File: config.mk
export PLATFORM = ihp-sg13g2
export DESIGN_NAME = video_timing_gen
export DESIGN_NICKNAME = d
export VERILOG_FILES = /design/src/rtl/video_timing_gen.sv
export SDC_FILE = /design/constraint.sdc
export NUM_CORES = 1
export LEC_CHECK = 0
export BUFFER_PORTS_ARGS = -buffer_cell sg13g2_buf_2
export CAP_MARGIN = 20
export CORE_MARGIN = 20
export CORE_UTILIZATION = 35
export DETAILED_ROUTE_END_ITERATION = 12
export PLACE_DENSITY = 0.58
export SKIP_LAST_GASP = 1
export SYNTH_ARGS = -nofsm -noshare
export SYNTH_HDL_FRONTEND = slang
export SYNTH_SLANG_ARGS = --single-unit
File: constraint.sdc
create_clock -name hdmi_clk -period 2.25 [get_ports hdmi_clk]
set_clock_uncertainty 0.1 [all_clocks]
set_input_delay 0.45 -clock hdmi_clk [delete_from_list [all_inputs] [get_ports hdmi_clk]]
set_output_delay 0.45 -clock hdmi_clk [all_outputs]
set_load 0.005 [all_outputs]
File: src/rtl/video_timing_gen.sv
// Raster timing generator with a fixed-latency sync/DE alignment stage in front of hdmi.
// Optional colour-bar source is enabled by defining VIDEO_TIMING_TEST_PATTERN_EN.
module video_timing_gen #(
  parameter int   H_ACTIVE   = 1280,
  parameter int   H_FP       = 110,
  parameter int   H_SYNC     = 40,
  parameter int   H_BP       = 220,
  parameter int   V_ACTIVE   = 720,
  parameter int   V_FP       = 5,
  parameter int   V_SYNC     = 5,
  parameter int   V_BP       = 20,
  parameter logic H_SYNC_POL = 1'b1,
  parameter logic V_SYNC_POL = 1'b1,
  parameter int   PIPE_LAT   = 2
) (
  input  logic        hdmi_clk,
  input  logic        reset,
  output logic [11:0] o_x,
  output logic [10:0] o_y,
  output logic        o_active,
  output logic        o_line_start,
  output logic        o_frame_start,
  input  logic [23:0] i_rgb,
`ifdef VIDEO_TIMING_TEST_PATTERN_EN
  input  logic        i_test_pattern,
`endif
  output logic [2:0]  hve_sync,
  output logic [23:0] rgb
);

  localparam int H_TOTAL  = H_ACTIVE + H_FP + H_SYNC + H_BP;
  localparam int V_TOTAL  = V_ACTIVE + V_FP + V_SYNC + V_BP;
  localparam int HS_START = H_ACTIVE + H_FP;
  localparam int HS_END   = HS_START + H_SYNC;
  localparam int VS_START = V_ACTIVE + V_FP;
  localparam int VS_END   = VS_START + V_SYNC;

  localparam logic [11:0] H_LAST = 12'(H_TOTAL - 1);
  localparam logic [10:0] V_LAST = 11'(V_TOTAL - 1);

  function automatic logic hs_level(input logic [11:0] h);
    return (int'(h) >= HS_START && int'(h) < HS_END) ? H_SYNC_POL : ~H_SYNC_POL;
  endfunction

  function automatic logic vs_level(input logic [10:0] v);
    return (int'(v) >= VS_START && int'(v) < VS_END) ? V_SYNC_POL : ~V_SYNC_POL;
  endfunction

`ifdef VIDEO_TIMING_TEST_PATTERN_EN
  localparam int BAR_W = (H_ACTIVE >= 8) ? H_ACTIVE / 8 : 1;

  // {blue, green, red}: red on bars 0,1,4,5; green on 0-3; blue on even bars
  function automatic logic [23:0] bar_color(input logic [11:0] h);
    int       k;
    logic [2:0] kb;
    k = int'(h) / BAR_W;
    if (k > 7) k = 7;
    kb = 3'(k);
    return {{8{~kb[0]}}, {8{~kb[2]}}, {8{~kb[1]}}};
  endfunction
`endif

  logic        run;
  logic        h_wrap, v_wrap;
  logic [11:0] h_nxt;
  logic [10:0] v_nxt;
  logic        hs_req, vs_req;

  assign h_wrap = (o_x == H_LAST);
  assign v_wrap = (o_y == V_LAST);

  // The first edge after reset presents pixel (0,0) rather than advancing past it.
  always_comb begin
    h_nxt = '0;
    v_nxt = '0;
    if (run) begin
      h_nxt = h_wrap ? 12'd0 : o_x + 12'd1;
      v_nxt = h_wrap ? (v_wrap ? 11'd0 : o_y + 11'd1) : o_y;
    end
  end

  // Request stage: raster counters and request-aligned sync levels
  always_ff @(posedge hdmi_clk or posedge reset) begin
    if (reset) begin
      run           <= 1'b0;
      o_x           <= '0;
      o_y           <= '0;
      o_active      <= 1'b0;
      o_line_start  <= 1'b0;
      o_frame_start <= 1'b0;
      hs_req        <= ~H_SYNC_POL;
      vs_req        <= ~V_SYNC_POL;
    end else begin
      run           <= 1'b1;
      o_x           <= h_nxt;
      o_y           <= v_nxt;
      o_active      <= (int'(h_nxt) < H_ACTIVE) && (int'(v_nxt) < V_ACTIVE);
      o_line_start  <= (h_nxt == 12'd0);
      o_frame_start <= (h_nxt == 12'd0) && (v_nxt == 11'd0);
      hs_req        <= hs_level(h_nxt);
      vs_req        <= vs_level(v_nxt);
    end
  end

  logic de_p [PIPE_LAT];
  logic hs_p [PIPE_LAT];
  logic vs_p [PIPE_LAT];

  // Delay stages p0..p(PIPE_LAT-1): match the pixel source latency
  always_ff @(posedge hdmi_clk or posedge reset) begin
    if (reset) begin
      for (int i = 0; i < PIPE_LAT; i++) begin
        de_p[i] <= 1'b0;
        hs_p[i] <= ~H_SYNC_POL;
        vs_p[i] <= ~V_SYNC_POL;
      end
    end else begin
      de_p[0] <= o_active;
      hs_p[0] <= hs_req;
      vs_p[0] <= vs_req;
      for (int i = 1; i < PIPE_LAT; i++) begin
        de_p[i] <= de_p[i-1];
        hs_p[i] <= hs_p[i-1];
        vs_p[i] <= vs_p[i-1];
      end
    end
  end

  logic [23:0] rgb_src;

`ifdef VIDEO_TIMING_TEST_PATTERN_EN
  logic [23:0] pat_req;
  logic [23:0] pat_p [PIPE_LAT];

  always_ff @(posedge hdmi_clk or posedge reset) begin
    if (reset) begin
      pat_req <= '0;
      for (int i = 0; i < PIPE_LAT; i++) pat_p[i] <= '0;
    end else begin
      pat_req  <= bar_color(h_nxt);
      pat_p[0] <= pat_req;
      for (int i = 1; i < PIPE_LAT; i++) pat_p[i] <= pat_p[i-1];
    end
  end

  assign rgb_src = i_test_pattern ? pat_p[PIPE_LAT-1] : i_rgb;
`else
  assign rgb_src = i_rgb;
`endif

  // Output stage: aligned syncs and masked pixel to hdmi
  always_ff @(posedge hdmi_clk or posedge reset) begin
    if (reset) begin
      hve_sync <= {1'b0, ~V_SYNC_POL, ~H_SYNC_POL};
      rgb      <= '0;
    end else begin
      hve_sync <= {de_p[PIPE_LAT-1], vs_p[PIPE_LAT-1], hs_p[PIPE_LAT-1]};
      rgb      <= de_p[PIPE_LAT-1] ? rgb_src : 24'h0;
    end
  end

endmodule

File: ihp-sg13g2_excerpts/config.mk
# From ihp-sg13g2/config.mk (excerpt)
# The design's config.mk overrides what is set with ?=.
export DONT_USE_CELLS += \
sg13g2_lgcp_1 \
sg13g2_sighold \
sg13g2_slgcp_1 \
sg13g2_dfrbp_2
export IO_PLACER_V ?= Metal2
export IO_PLACER_H ?= Metal3
export MIN_ROUTING_LAYER    ?= Metal2
export MAX_ROUTING_LAYER    ?= Metal5
File: ihp-sg13g2_excerpts/tech.lef
# From ihp-sg13g2/lef/sg13g2_tech.lef (excerpt)
LAYER Metal1
  TYPE ROUTING ;
  DIRECTION HORIZONTAL ;
  PITCH 0.42 ;
  WIDTH 0.16 ;
END Metal1
LAYER Metal2
  TYPE ROUTING ;
  DIRECTION VERTICAL ;
  PITCH 0.48 ;
  WIDTH 0.20 ;
END Metal2
LAYER Metal3
  TYPE ROUTING ;
  DIRECTION HORIZONTAL ;
  PITCH 0.42 ;
  WIDTH 0.20 ;
END Metal3
LAYER Metal4
  TYPE ROUTING ;
  DIRECTION VERTICAL ;
  PITCH 0.48 ;
  WIDTH 0.20 ;
END Metal4
LAYER Metal5
  TYPE ROUTING ;
  DIRECTION HORIZONTAL ;
  PITCH 0.42 ;
  WIDTH 0.20 ;
END Metal5
# From ihp-sg13g2/lef/sg13g2_stdcell.lef (excerpt)
SITE CoreSite
  CLASS CORE ;
  SIZE 0.48 BY 3.78 ;
END CoreSite
File: ihp-sg13g2_excerpts/setRC.tcl
# From ihp-sg13g2/setRC.tcl (excerpt)
# kohm/um and pF/um, for estimates until the routed wires are extracted.
set_layer_rc -layer Metal2 -resistance 2.53519E-03 -capacitance 1.69121E-04
set_layer_rc -layer Metal3 -resistance 1.54329E-03 -capacitance 1.82832E-04
set_layer_rc -layer Metal4 -resistance 6.31424E-04 -capacitance 1.66454E-04
set_layer_rc -layer Metal5 -resistance 6.84051E-04 -capacitance 8.57431E-05
set_wire_rc -signal -resistance 2.07259E-03 -capacitance 1.73072E-04
set_wire_rc -clock -resistance 2.48603E-03 -capacitance 1.44812E-04
File: ihp-sg13g2_excerpts/cells.lib
/* Excerpt of the cell library that the flow read, with its values unchanged. Cells: for some kinds
   of gate, the type with the most instances after synthesis (run 1). Some cells of the worst setup
   path after layout (run 1) are included. Some of that path's arcs have their delay table, with
   only the index points near the path's slews and loads. Where several tables fit an arc's edges,
   the slowest sets its delay; tables that set no delay on this path are left out. Everything else
   is left out. */
/* ihp-sg13g2/lib/sg13g2_stdcell_typ_1p20V_25C.lib */
library (sg13g2_stdcell_typ_1p20V_25C) {
  delay_model : table_lookup;
  capacitive_load_unit (1,pf);
  leakage_power_unit : "1pW";
  time_unit : "1ns";
  voltage_unit : "1V";
  input_threshold_pct_fall : 50;
  input_threshold_pct_rise : 50;
  nom_temperature : 25;
  nom_voltage : 1.2;
  output_threshold_pct_fall : 50;
  output_threshold_pct_rise : 50;
  slew_lower_threshold_pct_fall : 20;
  slew_lower_threshold_pct_rise : 20;
  slew_upper_threshold_pct_fall : 80;
  slew_upper_threshold_pct_rise : 80;
  operating_conditions (sg13g2_stdcell_typ_1p20V_25C) {
    process : 1;
    temperature : 25;
    voltage : 1.2;
  }
  lu_table_template (TIMING_DELAY_7x7ds1) {
    variable_1 : input_net_transition;
    variable_2 : total_output_net_capacitance;
  }
  cell (sg13g2_and2_1) {
    area : 9.072;
    cell_leakage_power : 137.61;
    pin (X) {
      direction : "output";
      function : "(A*B)";
    }
    pin (A) {
      direction : "input";
      capacitance : 0.00254256;
      rise_capacitance : 0.00254437;
      fall_capacitance : 0.00254074;
    }
    pin (B) {
      direction : "input";
      capacitance : 0.00253612;
      rise_capacitance : 0.0025895;
      fall_capacitance : 0.00248274;
    }
  }
  cell (sg13g2_dfrbpq_1) {
    area : 48.9888;
    cell_leakage_power : 510.516;
    pin (Q) {
      direction : "output";
      function : "IQ";
      timing () {
        related_pin : "CLK";
        timing_sense : non_unate;
        timing_type : rising_edge;
        cell_rise (TIMING_DELAY_7x7ds1) {
          index_1 ("0.0186, 0.0966, 0.174");
          index_2 ("0.0234, 0.039");
          values ( \
            "0.221556, 0.264872", \
            "0.259702, 0.303134", \
            "0.28525, 0.328671" \
          );
        }
      }
    }
    pin (CLK) {
      direction : "input";
      capacitance : 0.00276968;
      rise_capacitance : 0.00296935;
      fall_capacitance : 0.00253673;
    }
    pin (D) {
      direction : "input";
      capacitance : 0.00141962;
      rise_capacitance : 0.00140953;
      fall_capacitance : 0.00142972;
    }
    pin (RESET_B) {
      direction : "input";
      capacitance : 0.00508666;
      rise_capacitance : 0.00509659;
      fall_capacitance : 0.00507838;
    }
    ff (IQ,IQN) {
      clear : "RESET_B'";
      clocked_on : "CLK";
      next_state : "D";
    }
  }
  cell (sg13g2_mux2_1) {
    area : 18.144;
    pin (X) {
      direction : "output";
      function : "(!S*A0)+(S*A1)";
      timing () {
        related_pin : "S";
        timing_sense : negative_unate;
        timing_type : combinational;
        when : "(A0 * !A1)";
        cell_fall (TIMING_DELAY_7x7ds1) {
          index_1 ("0.0966, 0.174, 0.3294");
          index_2 ("0.001, 0.0234, 0.039");
          values ( \
            "0.171992, 0.237997, 0.274246", \
            "0.193266, 0.259153, 0.295551", \
            "0.223782, 0.289763, 0.326061" \
          );
        }
      }
    }
    pin (A0) {
      direction : "input";
      capacitance : 0.00278055;
      rise_capacitance : 0.00282301;
      fall_capacitance : 0.00273808;
    }
    pin (A1) {
      direction : "input";
      capacitance : 0.00288461;
      rise_capacitance : 0.0029269;
      fall_capacitance : 0.00284232;
    }
    pin (S) {
      direction : "input";
      capacitance : 0.00505031;
      rise_capacitance : 0.00509659;
      fall_capacitance : 0.00500403;
    }
  }
  cell (sg13g2_nand2_1) {
    area : 7.2576;
    cell_leakage_power : 81.2456;
    pin (Y) {
      direction : "output";
      function : "!(A*B)";
    }
    pin (A) {
      direction : "input";
      capacitance : 0.00288593;
      rise_capacitance : 0.00292764;
      fall_capacitance : 0.00284422;
    }
    pin (B) {
      direction : "input";
      capacitance : 0.00297812;
      rise_capacitance : 0.00309603;
      fall_capacitance : 0.0028602;
    }
  }
  cell (sg13g2_nand4_1) {
    area : 10.8864;
    pin (Y) {
      direction : "output";
      function : "!(A*B*C*D)";
      timing () {
        related_pin : "D";
        timing_sense : negative_unate;
        timing_type : combinational;
        cell_fall (TIMING_DELAY_7x7ds1) {
          index_1 ("0.0186, 0.0966");
          index_2 ("0.0234, 0.039");
          values ( \
            "0.26089, 0.383439", \
            "0.289985, 0.412895" \
          );
        }
      }
    }
    pin (A) {
      direction : "input";
      capacitance : 0.00287103;
      rise_capacitance : 0.00290247;
      fall_capacitance : 0.00283958;
    }
    pin (B) {
      direction : "input";
      capacitance : 0.00301034;
      rise_capacitance : 0.00310698;
      fall_capacitance : 0.00291369;
    }
    pin (C) {
      direction : "input";
      capacitance : 0.00302907;
      rise_capacitance : 0.00313842;
      fall_capacitance : 0.00291972;
    }
    pin (D) {
      direction : "input";
      capacitance : 0.00299934;
      rise_capacitance : 0.00312127;
      fall_capacitance : 0.00287742;
    }
  }
  cell (sg13g2_nor2b_1) {
    area : 9.072;
    pin (Y) {
      direction : "output";
      function : "!(A+!B_N)";
      timing () {
        related_pin : "B_N";
        timing_sense : positive_unate;
        timing_type : combinational;
        cell_rise (TIMING_DELAY_7x7ds1) {
          index_1 ("0.0186, 0.0966, 0.174");
          index_2 ("0.001, 0.0234");
          values ( \
            "0.0718906, 0.203199", \
            "0.105429, 0.236985", \
            "0.126989, 0.258726" \
          );
        }
      }
    }
    pin (A) {
      direction : "input";
      capacitance : 0.00292348;
      rise_capacitance : 0.00299738;
      fall_capacitance : 0.00284958;
    }
    pin (B_N) {
      direction : "input";
      capacitance : 0.00226593;
      rise_capacitance : 0.00229613;
      fall_capacitance : 0.00223574;
    }
  }
}
The excerpt's cells in the synthesized netlist (run 1)
Instances and area
  dfrbpq_1: count 62, total area 3037.3 sq um
  and2_1: count 31, total area 281.2 sq um
  nand2_1: count 17, total area 123.4 sq um
  nor2b_1: count 9, total area 81.6 sq um
  nand4_1: count 8, total area 87.1 sq um
  mux2_1: count 3, total area 54.4 sq um
  other types (24): count 126, total area 1224.6 sq um
  all cells: count 256, total area 4889.7 sq um

Cell delays on the worst setup path of the routed design (run 1)
Extracted parasitics: loads include the wires, and delays are computed at the effective capacitance, not at the whole load.
Start of the path
  path kind: register -> register
  launch clock arrival: 0.3293 ns
Arc by arc
  dfrbpq_1: timing arc CLK to Q, transitions rise to rise, input wire delay 0.0000 ns, slew at the input 0.0318 ns, fanout 7, load 0.0282 pF, arc delay 0.2412 ns, output arrival 0.5705 ns
  nor2b_1: timing arc B_N to Y, transitions rise to rise, input wire delay 0.0000 ns, slew at the input 0.1200 ns, fanout 1, load 0.0044 pF, arc delay 0.1321 ns, output arrival 0.7026 ns
  nand4_1: timing arc D to Y, transitions rise to fall, input wire delay 0.0000 ns, slew at the input 0.0649 ns, fanout 6, load 0.0243 pF, arc delay 0.2848 ns, output arrival 0.9874 ns
  buf_1: timing arc A to X, transitions fall to fall, input wire delay 0.0004 ns, slew at the input 0.2884 ns, fanout 8, load 0.0316 pF, arc delay 0.2045 ns, output arrival 1.1922 ns
  nor4_1: timing arc B to Y, transitions fall to rise, input wire delay 0.0004 ns, slew at the input 0.1057 ns, fanout 1, load 0.0090 pF, arc delay 0.2337 ns, output arrival 1.4263 ns
  mux2_1: timing arc S to X, transitions rise to fall, input wire delay 0.0001 ns, slew at the input 0.2317 ns, fanout 4, load 0.0136 pF, arc delay 0.2417 ns, output arrival 1.6681 ns
  a21oi_1: timing arc B1 to Y, transitions fall to rise, input wire delay 0.0002 ns, slew at the input 0.0652 ns, fanout 1, load 0.0041 pF, arc delay 0.0795 ns, output arrival 1.7478 ns
  nor4_1: timing arc D to Y, transitions rise to fall, input wire delay 0.0000 ns, slew at the input 0.0664 ns, fanout 1, load 0.0043 pF, arc delay 0.0506 ns, output arrival 1.7984 ns
  nor4_1: timing arc D to Y, transitions fall to rise, input wire delay 0.0000 ns, slew at the input 0.0609 ns, fanout 1, load 0.0029 pF, arc delay 0.1069 ns, output arrival 1.9054 ns
At the end point
  arrival: 1.9054 ns
  data required time: 2.3353 ns
  setup slack: 0.4299 ns

==> results of run 1 <==
final cells by class:
class,instances,area [µm²],area share (%)
inverters,15,83.5,1.37
clock inverters,2,10.9,0.179
repair buffers,100,867,14.2
flip-flops and latches,62,3040,49.8
tie cells,1,7.26,0.119
multi-input cells,170,1700,27.9
clock buffers,17,392,6.43
cells by family (layout without fill, tap and decap cells):
group | count (synthesis) | in the layout | share of synthesized area, %
other cells | 1 | 1 | 0.148
flops | 62 | 62 | 62.1
simple gates | 129 | 129 | 24.7
buf+inv | 23 | 134 | 3.01
mux | 3 | 3 | 1.11
compound gates | 23 | 23 | 4.49
xor+xnor | 15 | 15 | 4.45
routing by layer:
layer   GRT usage (%)  share of wire [%]
Metal5              0                  0
Metal4              0                1.6
Metal2           11.9                 45
Metal3           9.68                 53
cells in the final DEF, fill, tap and decap left out:
master,synthesis,routed
a21o_1,2,2
a21oi_1,8,8
a22oi_1,2,2
and2_1,31,31
and3_1,2,2
and4_1,1,1
buf_1,5,22
buf_2,3,78
buf_4,0,1
buf_8,0,16
dfrbpq_1,62,62
inv_1,14,16
inv_2,1,1
mux2_1,3,3
nand2_1,17,17
nand2b_1,6,6
nand3_1,9,9
nand3b_1,1,1
nand4_1,8,8
nor2_1,12,12
nor2b_1,9,9
nor2b_2,1,1
nor3_1,8,8
nor4_1,9,9
nor4_2,1,1
o21ai_1,11,11
or2_1,8,8
or3_1,4,4
or4_1,2,2
tiehi,1,1
xnor2_1,9,9
xor2_1,6,6
power by group through the flow:
stage,Sequential (µW),Clock (µW),Combinational (µW)
floorplan,1520,0,38.3
global route,1510,907,102
finish,1510,834,90.8
global placement,1520,0,93.0
detailed placement,1520,0,93.1
CTS,1510,854,93.8
final timing paths:
| kind | from | to | slack (ns) | cells past startpoint |
|---|---|---|---|---|
| hold reg to reg | de_p[1]$_DFF_PP0_ | de_p[0]$_DFF_PP0_ | 0.09 | 0 |
| setup / recovery | o_x[0]$_DFF_PP0_ | o_active$_DFF_PP0_ | 0.43 | 8 |
| min in group asynchronous | reset | hve_sync[2]$_DFF_PP0_ | 0.44 | 3 |
| max in group asynchronous | reset | rgb[6]$_DFF_PP0_ | 1.29 | 4 |
| hold / removal | de_p[1]$_DFF_PP0_ | de_p[0]$_DFF_PP0_ | 0.09 | 0 |
| setup reg to reg | o_x[0]$_DFF_PP0_ | o_active$_DFF_PP0_ | 0.43 | 8 |
flip-flops by register name, indices dropped and copies added (netlist names):
name,cells
de_p,2
hs_p,2
hs_req,1
hve_sync,3
o_active,1
o_frame_start,1
o_line_start,1
o_x,12
o_y,11
rgb,24
run,1
vs_p,2
vs_req,1
per-stage QoR:
stage / hold WS [ns] / cells
finish: 0.0851 / 367
global route: 0.0863 / 367
CTS: 0.0850 / 367
detailed placement: 0.0842 / 348
global placement: 0.0845 / 348
floorplan: 0.0836 / 256
worst register-to-register path: cells and delay by family (launching register included):
family,cells,stage delay (ns)
DFF,1,0.24
muxes,1,0.24
buffers and inverters,1,0.20
AOI/OAI and AO/OA,1,0.08
and+or+nand+nor,5,0.80
==> results.txt, run 1 <==
- Once detailed placement completed, the half-perimeter wirelength came to 7450 µm.
* TritonCTS sink count: 62
* Maximum clock insertion buffer count: 2
* Delay-heaviest family, CP: simple AND/OR/NAND/NOR gates
- Setup violations remaining at the end of the flow were counted as 0.
- Post-CTS setup-driven buffer insertion count: 0
* Share of total power in combinational logic: 3.7%
* Horiz. Die Dim: approximately 160 µm
* Area contributors post-synth: dfrbpq_1 62%, and2_1 5.8%, xnor2_1 2.7%
- In this run the mean area of a mapped cell was 19.1 µm².
- WS Path Type: reg -> reg
- Length of routed wiring on Metal2: 4280 µm
- Overall overflow remaining after global route: 0
* Count of maximum capacitance violations: 0
- 79 I/O pins were placed.
- Final WL: between 9000 and 10,000 µm
- Data arrival, critical path: 1.91 ns
- All-Layer GR Usage: 5.35%
- Total vias in the final route: roughly 2,100
- After filler insertion, the fill cell instance count of the layout stands at 810.
- Portion of total power attributed to the clock network: 34.3%
- DRC violation count after routing: 0
- Via density: 5.76
- Pwr/cell area: roughly 400 nW/µm²
- 0 antenna diodes ended up in the layout.
- The synthesized design spends more area on one cell type than any other, namely dfrbpq_1.
* Count of antenna-violating nets left after detailed routing: 0
- Routed Metal3 length: around 5000 µm
- Global-route wire length before repair: 14,600 µm
- Setup repair after global routing missed its margin: false
* Total power draw: roughly 2400 µW
* Final critical path time including I/O delays and setup: approximately 1.8 ns
- Row count: 30
- Of the total power, registers draw between 60% and 70%.
* IR drop worst, VDD: 5.48 mV
* Port buffer count: between 70 and 80
- Synthesis produced 256 cells.
- After routing, the total negative slack on setup checks comes to 0 ns.
- Across the placement rows, the number of tap cells is 0.
- STA puts the critical path data required time at 2.34 ns.
- The cell area that synthesis handed to floorplanning was 4890 µm².
* Share of Yosys cell area claimed by the top area cell type: 62.1%
* CTS tree: done
- After layout, the worst setup slack is 0.430 ns.
* Number of hold-slack violations in the final timing report: 0
- Share of post-route cells with drive strength above 1: between 20% and 30%
* CP max-delay cell: nand4_1
- By instance count, the leading cell after synthesis is dfrbpq_1.
* Main synth FF type: dfrbpq_1
- The number of max-fanout violations in the final report was 1.
- Rel. slew slack: around 87%
- Layout overhead on the synthesized area: 24.7%
- The cell sitting at the root of the clock tree is a buf_4.
- The H-tree generated during clock tree synthesis spans 4 levels.
- Source-to-sink clock delay at the later pin of the worst-skew pair: 0.33 ns
- In the detailed route, the total length drawn on Metal4 is approximately 150 µm.
- Leakage power figure: 0.486 µW
- Worst stage delay on the critical path: 0.28 ns
* Number of global-route vias before repair: 2,232
* Design area: 6100 µm²
- The tightest min-delay check is of the reg -> reg type.
- Quantity of hold-fixing buffers added after cts: 0
- Among the stages of the critical path, the cell type that occurs most often is nor4_1.
- Post-CTS repair changed the size of 0 cells.
- Internal power comes to 2080 µW.
* Switching power of the nets: 348 µW
- Status: finished, violations left
- Number of antenna violations at the first check in global routing: 0
- Setup Slack @ Placement: 0.423 ns
- Placed standard-cell area: 5690 µm²
- Post-synthesis register bit count: 62
* Startpoint type of the worst setup path: register
- Count of unique library cells instantiated by Yosys: 30
* Drt initial violations: just under 80
* Actual slew at the worst max-slew pin: 0.334 ns
* Average wire length per cell after detail routing: 25.8 µm
* Period Utilization, post-route: 80.9%
- Fin util: a little under half
- Die Outline Area: approximately 25,000 µm²
- Top cells by instance count after synthesis: 62 x dfrbpq_1, 31 x and2_1, 17 x nand2_1
* Sort of element at the end of the critical path: register
* Maximum number of pins on one net before global-route repair: 17
* Maximum fanout count along the critical path: 8
- The critical path goes through nor2b_1 -> nand4_1 -> buf_1 -> nor4_1 -> mux2_1 -> a21oi_1 -> nor4_1 -> nor4_1.
- Part of the Yosys area used for sequential elements: between 60% and 70%
- Synthesized Nets: 282
* Count of nets after finishing: 393
- After clock tree synthesis, the clock-pin slew on the worst setup and hold paths is 0.03 ns.
* Fmax achieved: 549 MHz
- Ys Warns: 1
* Number of optimization iterations in the first detailed-route pass: 4
* CTS buffer count: 17
- Fraction of power spent switching nets: 14.3%
- Die H: around 160 µm
- Initial Utilization: a little over a third
- Core region area: 13,300 µm²
- Worst Path Buf+Inv: 1
- The congestion estimate from routability-driven global placement came to just under 0.5.
- The number of max-slew violations in the final report came to 0.
* Violated checks: fanout limit
Power figures use the tool's default switching activity.
==> run 2, diff against run 1 <==
Settings changed: PLACE_DENSITY 0.58 to 0.6.
Clock period 2.25 ns to 1.5 ns, I/O delays scaled along.
==> results.txt, run 2 (same netlist as run 1, synthesis figures left out) <==
- For this design the static power due to leakage is 0.442 µW.
- Clock tree synthesis selected as its root buffer the cell buf_4.
- The register with the most flip-flops in the layout has 24 of them.
* Average wire length per cell after detail routing: 24.5 µm
* All-Layer GR Usage: a little over 6%
- Number of antenna violations at the first check in global routing: 0
- CTS buffer count: 17
- Actual slew at the worst max-slew pin: 0.213 ns
- Entering global routing, the biggest net connects 17 pins.
- The flow ran to the end, but the final reports show violations.
- The via count of the first global-routing pass was around 2,500.
- Row count: 30
* Sum of negative setup slack: -0.00602 ns
* Registers with the most flip-flops: rgb (24), o_x (12), o_y (11)
- The worst setup path is launched from a register.
* Die Outline Area: 25,000 µm²
* Horiz. Die Dim: 158 µm
- Setup repair after global routing could not meet its margin everywhere.
- Number of antenna cells inserted: 0
- The routed design uses between 5000 and 6000 µm of Metal3 wire.
* Fin util: between 50% and 60%
- IR drop worst, VDD: 10.3 mV
* DRC violation count after routing: 0
- The wire-length estimate of the detail-placed layout is 8200 µm.
* Detailed-routed wire length on Metal4: around 130 µm
* Worst path setup slack after routing: -0.00336 ns
* Source-to-sink clock delay at the later pin of the worst-skew pair: roughly 0.33 ns
* Count of antenna-violating nets left after detailed routing: 0
- CTS H-Tree Depth: 4
- Detailed routing inserted a total of 2,420 vias.
* Critical path required time: 1.59 ns
* Final hold slack: 0.0227 ns
- Period Utilization, post-route: 100%
- The core region is 13,300 µm².
- Port buffer count: 78
* Largest reg by FF count: rgb
- Count of nets after finishing: 468
- Along the worst path, the maximum fanout reaches 4.
* Overall overflow remaining after global route: 0
* Clock input transition at the sequential cells of the worst setup and hold paths: 0.03 ns
- Most frequent standard cell in the layout excluding fill and tap cells: buf_2
- The final hold violation count came to 0.
- Top-level I/O count: 79
- STA puts the critical path data arrival time at 1.59 ns.
- Fin. max-slew vios: 0
- CTS tree: done
* Via density: between 5 and 6
- For this design the ratio of total power to cell area is 545 nW/µm².
- The min-delay analysis places its worst path in the category in -> reg.
* Tap cells: 0
* Initial Utilization: 36.7%
* Fmax achieved: 665 MHz
* Number of failing setup endpoints in the final timing report: 2
- Number of optimization iterations in the first detailed-route pass: 4
* WS Path Type: reg -> reg
* Die H: 158 µm
* Drt initial violations: roughly 110
* Maximum clock insertion buffer count: 2
- The worst setup path is captured at a register.
- Max-cap violations in this run came to 0.
* Final WL: 11,100 µm
* Global-route wire length before repair: approximately 16,000 µm
- Headroom to the max-slew limit came out at 91.5%.
- Cells with a size suffix above 1 make up 28.4% of the layout.
* TritonCTS sink count: 62
- Final RePlAce weighted congestion: 0.470
- The detailed router put a total of just under 6000 µm of wire on Metal2.
* Total power draw: 3860 µW
- Subtracting the final worst setup slack from the clock period gives 1.50 ns.
- In the layout the commonest cells are 85 x buf_2, 78 x buf_1, 58 x dfrbpq_1, 31 x and2_1, 19 x buf_8.
- Violated checks: fanout limit, setup timing
- Number of max-fanout violations in the final report: 1
* Layout overhead on the synthesized area: 44.7%
[run 2: final cells by class]
class	count	area (µm²)
multi-input cells	170	1780
tie cells	1	7.26
fillers	740	6260
clock inverters	2	10.9
flip-flops and latches	62	3040
repair buffers	175	1670
inverters	15	85.3
clock buffers	30	486
[run 2: layer usage]
| layer | global-route usage, % | part of all wire, % |
|---|---|---|
| Metal5 | 0 | 0 |
| Metal4 | 0 | 1.2 |
| Metal3 | 9.93 | 47 |
| Metal2 | 14.9 | 52 |
[run 2: path summary, 6_finish.rpt]
kind | to | depth (start not counted) | start | slack (ns)
setup / recovery | o_frame_start$_DFF_PP0_ | 8 | o_x[10]$_DFF_PP0_ | -0.003
hold / removal | rgb[4]$_DFF_PP0_ | 2 | i_rgb[4] | 0.02
setup reg to reg | o_frame_start$_DFF_PP0_ | 8 | o_x[10]$_DFF_PP0_ | -0.003
hold reg to reg | hs_p[0]$_DFF_PP0_ | 0 | hs_p[1]$_DFF_PP0_ | 0.09
max in group asynchronous | o_y[9]$_DFF_PP0_ | 4 | reset | 0.79
min in group asynchronous | hs_p[1]$_DFF_PP0_ | 2 | reset | 0.14
[run 2: power breakdown]
part | internal, µW | switching (µW) | total, µW
Clock | 904 | 504 | 1410
Sequential | 2250 | 11.6 | 2260
Combinational | 111 | 81.2 | 193
[run 2: stage by stage]
step,cell area [µm²],instances,setup WS [ns]
after floorplan,4910,256,0.00828
after global placement,6060,390,-0.0291
after detailed placement,6060,390,-0.0724
after CTS,6720,433,0.0000475
after global routing,7080,455,-0.113
final,7080,455,-0.00336
[run 2: worst max-delay path, stage by stage (launching register included)]
cell,delay [ns]
dfrbpq_2,0.18
nor2b_2,0.11
nand3_1,0.17
or3_1,0.21
o21ai_1,0.17
nand2b_2,0.14
inv_2,0.03
or2_1,0.11
nor4_2,0.14
[run 2: repair_timing]
item	4_1_cts	5_1_grt
endpoints found under the setup margin	1	5
setup buffers	11	5
gates resized for setup	11	8
hold endpoints to repair	0	18
hold buffers	0	18
pin swaps	14	12
==> run 3, diff against run 2 <==
Settings changed: ABC_AREA from default to 1, PLACE_DENSITY 0.6 to 0.59.
==> results.txt, run 3 <==
* Registers with the most flip-flops: rgb (24), o_x (12), o_y (11)
* Most prevalent standard cell on the critical path: nor2_2
- Row count: 31
- Period Utilization, post-route: 102%
- WS Path Type: reg -> reg
- Setup slack on the worst reg-to-reg path comes out at -0.03 ns.
- The critical path contains buffers and inverters numbering 4 combined.
* Number of flip-flops under the largest register name: 24
- In this run the vertical extent of the chip is 163 µm.
- Initial Utilization: 36.7%
- Data arrival, critical path: 1.64 ns
- Number of hold-slack violations in the final timing report: 0
- Drt initial violations: 159
- Worst path setup slack after routing: -0.0304 ns
* Share of Yosys cell area claimed by the top area cell type: 57.7%
- FF-to-FF Start: o_x[7]$_DFF_PP0_
- Along the worst path, the maximum fanout reaches 3.
- The worst hold path terminates at rgb[19]$_DFF_PP0_.
- The checks that failed: fanout limit, setup timing.
* Number of antenna cells inserted: 0
- TritonCTS sink count: 62
- TritonCTS built the clock tree.
* Source-to-sink clock delay at the later pin of the worst-skew pair: 0.33 ns
- The synthesized design contains 62 register bits.
- Commonest non-fill, non-tap cells in the layout: 88 x buf_2, 72 x buf_1, 65 x nand2_1, 55 x inv_1, 55 x dfrbpq_1
- Most frequent standard cell in the layout excluding fill and tap cells: buf_2
- Fill cell count: 829
- The worst register-to-register path ends at o_frame_start$_DFF_PP0_.
* Top cells by instance count after synthesis: 73 x nand2_1, 62 x dfrbpq_1, 55 x inv_1
- Worst r2r path cells: 14
* Overall overflow remaining after global route: 0
* Number of max-fanout violations in the final report: 1
* Final hold slack: slightly below 0.02 ns
* Gate count after technology mapping: approximately 340
- Measured along the x axis, the die boundary spans about 160 µm.
- Core region area: around 14,000 µm²
- The run finished, with violations left.
- Synthesized area divided by synthesized cell count: 15.7 µm²
* Inst Count DP: 473
- Placed wire-length estimate after detailed placement: 8760 µm
* Actual slew at the worst max-slew pin: 0.204 ns
- The finished layout holds 525 standard cells, fillers aside.
- The worst-case IR drop observed on VDD is 15.5 mV.
- The initial antenna violation count was 0.
* Most instantiated library cell after synthesis: nand2_1
- The startpoint identified for the worst hold timing path is i_rgb[19].
- Count of cells along the worst hold path: 3
* All-Layer GR Usage: slightly below 6%
* Count of unique library cells instantiated by Yosys: 24
- Fin. max-slew vios: 0
- The die covers 26,400 µm².
* Total vias in the final route: 2,682
- Sort of element at the end of the critical path: register
- Part of the Yosys area used for sequential elements: 57.7%
- Count of antenna-violating nets left after detailed routing: 0
- Layout overhead on the synthesized area: 38.9%
- Setup repair after global routing missed its margin: true
* Share of post-route cells with drive strength above 1: a little over a third
- Post-synthesis instance area: 5260 µm²
- CTS buffer count: 17
- After detailed routing, the average wire length per cell comes to between 20 and 25 µm.
* Critical path required time: 1.61 ns
- Tap cells: 0
- Main synth FF type: dfrbpq_1
* Port buffer count: 78
- The H-tree was split into 4 levels.
- Measured against its own limit, the worst slew margin works out to 91.8%.
- Clk root buf: buf_4
* Via density: 5.11
* Fmax achieved: roughly 650 MHz
- Power comes to 3710 µW.
* Ys Warns: 1
- Area used by multi-input combinational logic: about 1900 µm²
- Number of optimization iterations in the first detailed-route pass: 4
* Area contributors post-synth: dfrbpq_1 58%, nand2_1 10%, inv_1 5.7%
- The largest total area in the synthesized netlist belongs to dfrbpq_1.
- Synthesized Nets: 361
* Worst hold path type: in -> reg
- On the worst path, the slowest cell contributes a delay of about 0.19 ns.
* Number of global-route vias before repair: around 2,600
- Count of maximum capacitance violations: 0
- Critical path, cell by cell: nor2_2 -> inv_1 -> nor2_2 -> buf_1 -> nand2_2 -> nor3_2 -> buf_1 -> nor2_2 -> buf_1 -> nor2_2 -> nand2_2 -> nor2_2 -> nand3_1 -> nor2_1
- Leakage power figure: 0.485 µW
- Ranked by flip-flop count, first place goes to rgb.
* Maximum number of pins on one net before global-route repair: 17
- Subtracting the final worst setup slack from the clock period gives about 1.5 ns.
* Sequential standard cell area: slightly above 3000 µm²
* Global-route wire length before repair: ~17,000 µm
* DRC violation count after routing: 0
- In this run the count of I/O pins placed on the die edge is between 70 and 80.
* Setup Slack @ Placement: -0.0789 ns
* Final RePlAce weighted congestion: 0.515
- CP max-delay cell: dfrbpq_1
- After detailed routing, the total wire length is approximately 12,000 µm.
- Count of nets after finishing: 551
- The cell family contributing the most delay on the critical path is simple AND/OR/NAND/NOR gates.
* Number of failing setup endpoints in the final timing report: 4
- Startpoint type of the worst setup path: register
- Clock input transition at the sequential cells of the worst setup and hold paths: 0.03 ns
* Pwr/cell area: 508 nW/µm²
- The clock passes through at most 2 buffers.
## run 3: changes by cell type after synthesis, moves of 13 or more
cell	before	now
and2_1	31	1
inv_1	14	55
nand2_1	17	73
nand3_1	9	22
nor2_1	12	28
nor2_2	0	23
## run 3: layout make-up
type,count,area share [%]
Clock buffer,17,5.36
Clock inverter,2,0.149
Inverter,62,4.89
Multi-Input combinational cell,207,26.5
Sequential cell,62,41.7
Tie cell,1,0.0993
Timing Repair Buffer,174,21.3
## run 3: tightest hold or removal path, stage by stage
cell and delay, ns:
buf_2 0.06, nand2_1 0.04, inv_1 0.03
## run 3: worst max path at each step
stage / startpoint / cells past startpoint / to / slack [ns]
4_1_cts: o_x[6]$_DFF_PP0_ / 12 / o_frame_start$_DFF_PP0_ / -0.003
3_3_place_gp: o_x[6]$_DFF_PP0_ / 12 / o_frame_start$_DFF_PP0_ / -0.04
2_1_floorplan: o_x[0]$_DFF_PP0_ / 12 / o_active$_DFF_PP0_ / 0.18
5_1_grt: o_x[7]$_DFF_PP0_ / 13 / o_frame_start$_DFF_PP0_ / -0.12
6_report: o_x[7]$_DFF_PP0_ / 14 / o_frame_start$_DFF_PP0_ / -0.03
3_5_place_dp: o_x[6]$_DFF_PP0_ / 12 / o_frame_start$_DFF_PP0_ / -0.08
## run 3: repair_timing
action / CTS / global route
endpoints found under the setup margin: 3 / 6
pin swaps: 4 / 19
hold buffers: 1 / 11
gates resized for setup: 6 / 29
setup buffers: 3 / 18
endpoints found under the hold margin: 1 / 11
## run 3: power by group
part	switching [µW]	internal [µW]
sequential	11.8	2250
clock	471	806
combinational	86.7	89.9
total	570	3140
## run 3: per-stage QoR
step,instance area (µm²),setup TNS [ns],utilization [%]
global placement,6420,-0.0655,44.8
finish,7310,-0.0622,50.9
global route,7310,-0.494,50.9
detailed placement,6420,-0.158,44.8
CTS,6880,-0.00259,48.0
floorplan,5260,0,-
## run 3: cell families (layout without fill, tap and decap cells)
logic type	Yosys count	in the layout	synth area share, %
flip-flops	62	62	57.7
buffers and inverters	65	255	7.14
other	1	1	0.138
XOR/XNOR	4	4	1.10
AO/OA/AOI/OAI	9	9	1.55
AND/OR/NAND/NOR	194	194	32.3
## run 3: per-layer routing
layer / share of wire, % / vias to the layer above / routed length, µm / track usage [%]
Metal1: - / 1455 / - / -
Metal2: 50 / 1175 / 5810 / 13.1
Metal3: 48 / 52 / 5570 / 10.2
Metal4: 2.8 / 0 / 323 / 0
Metal5: 0 / - / 0 / 0
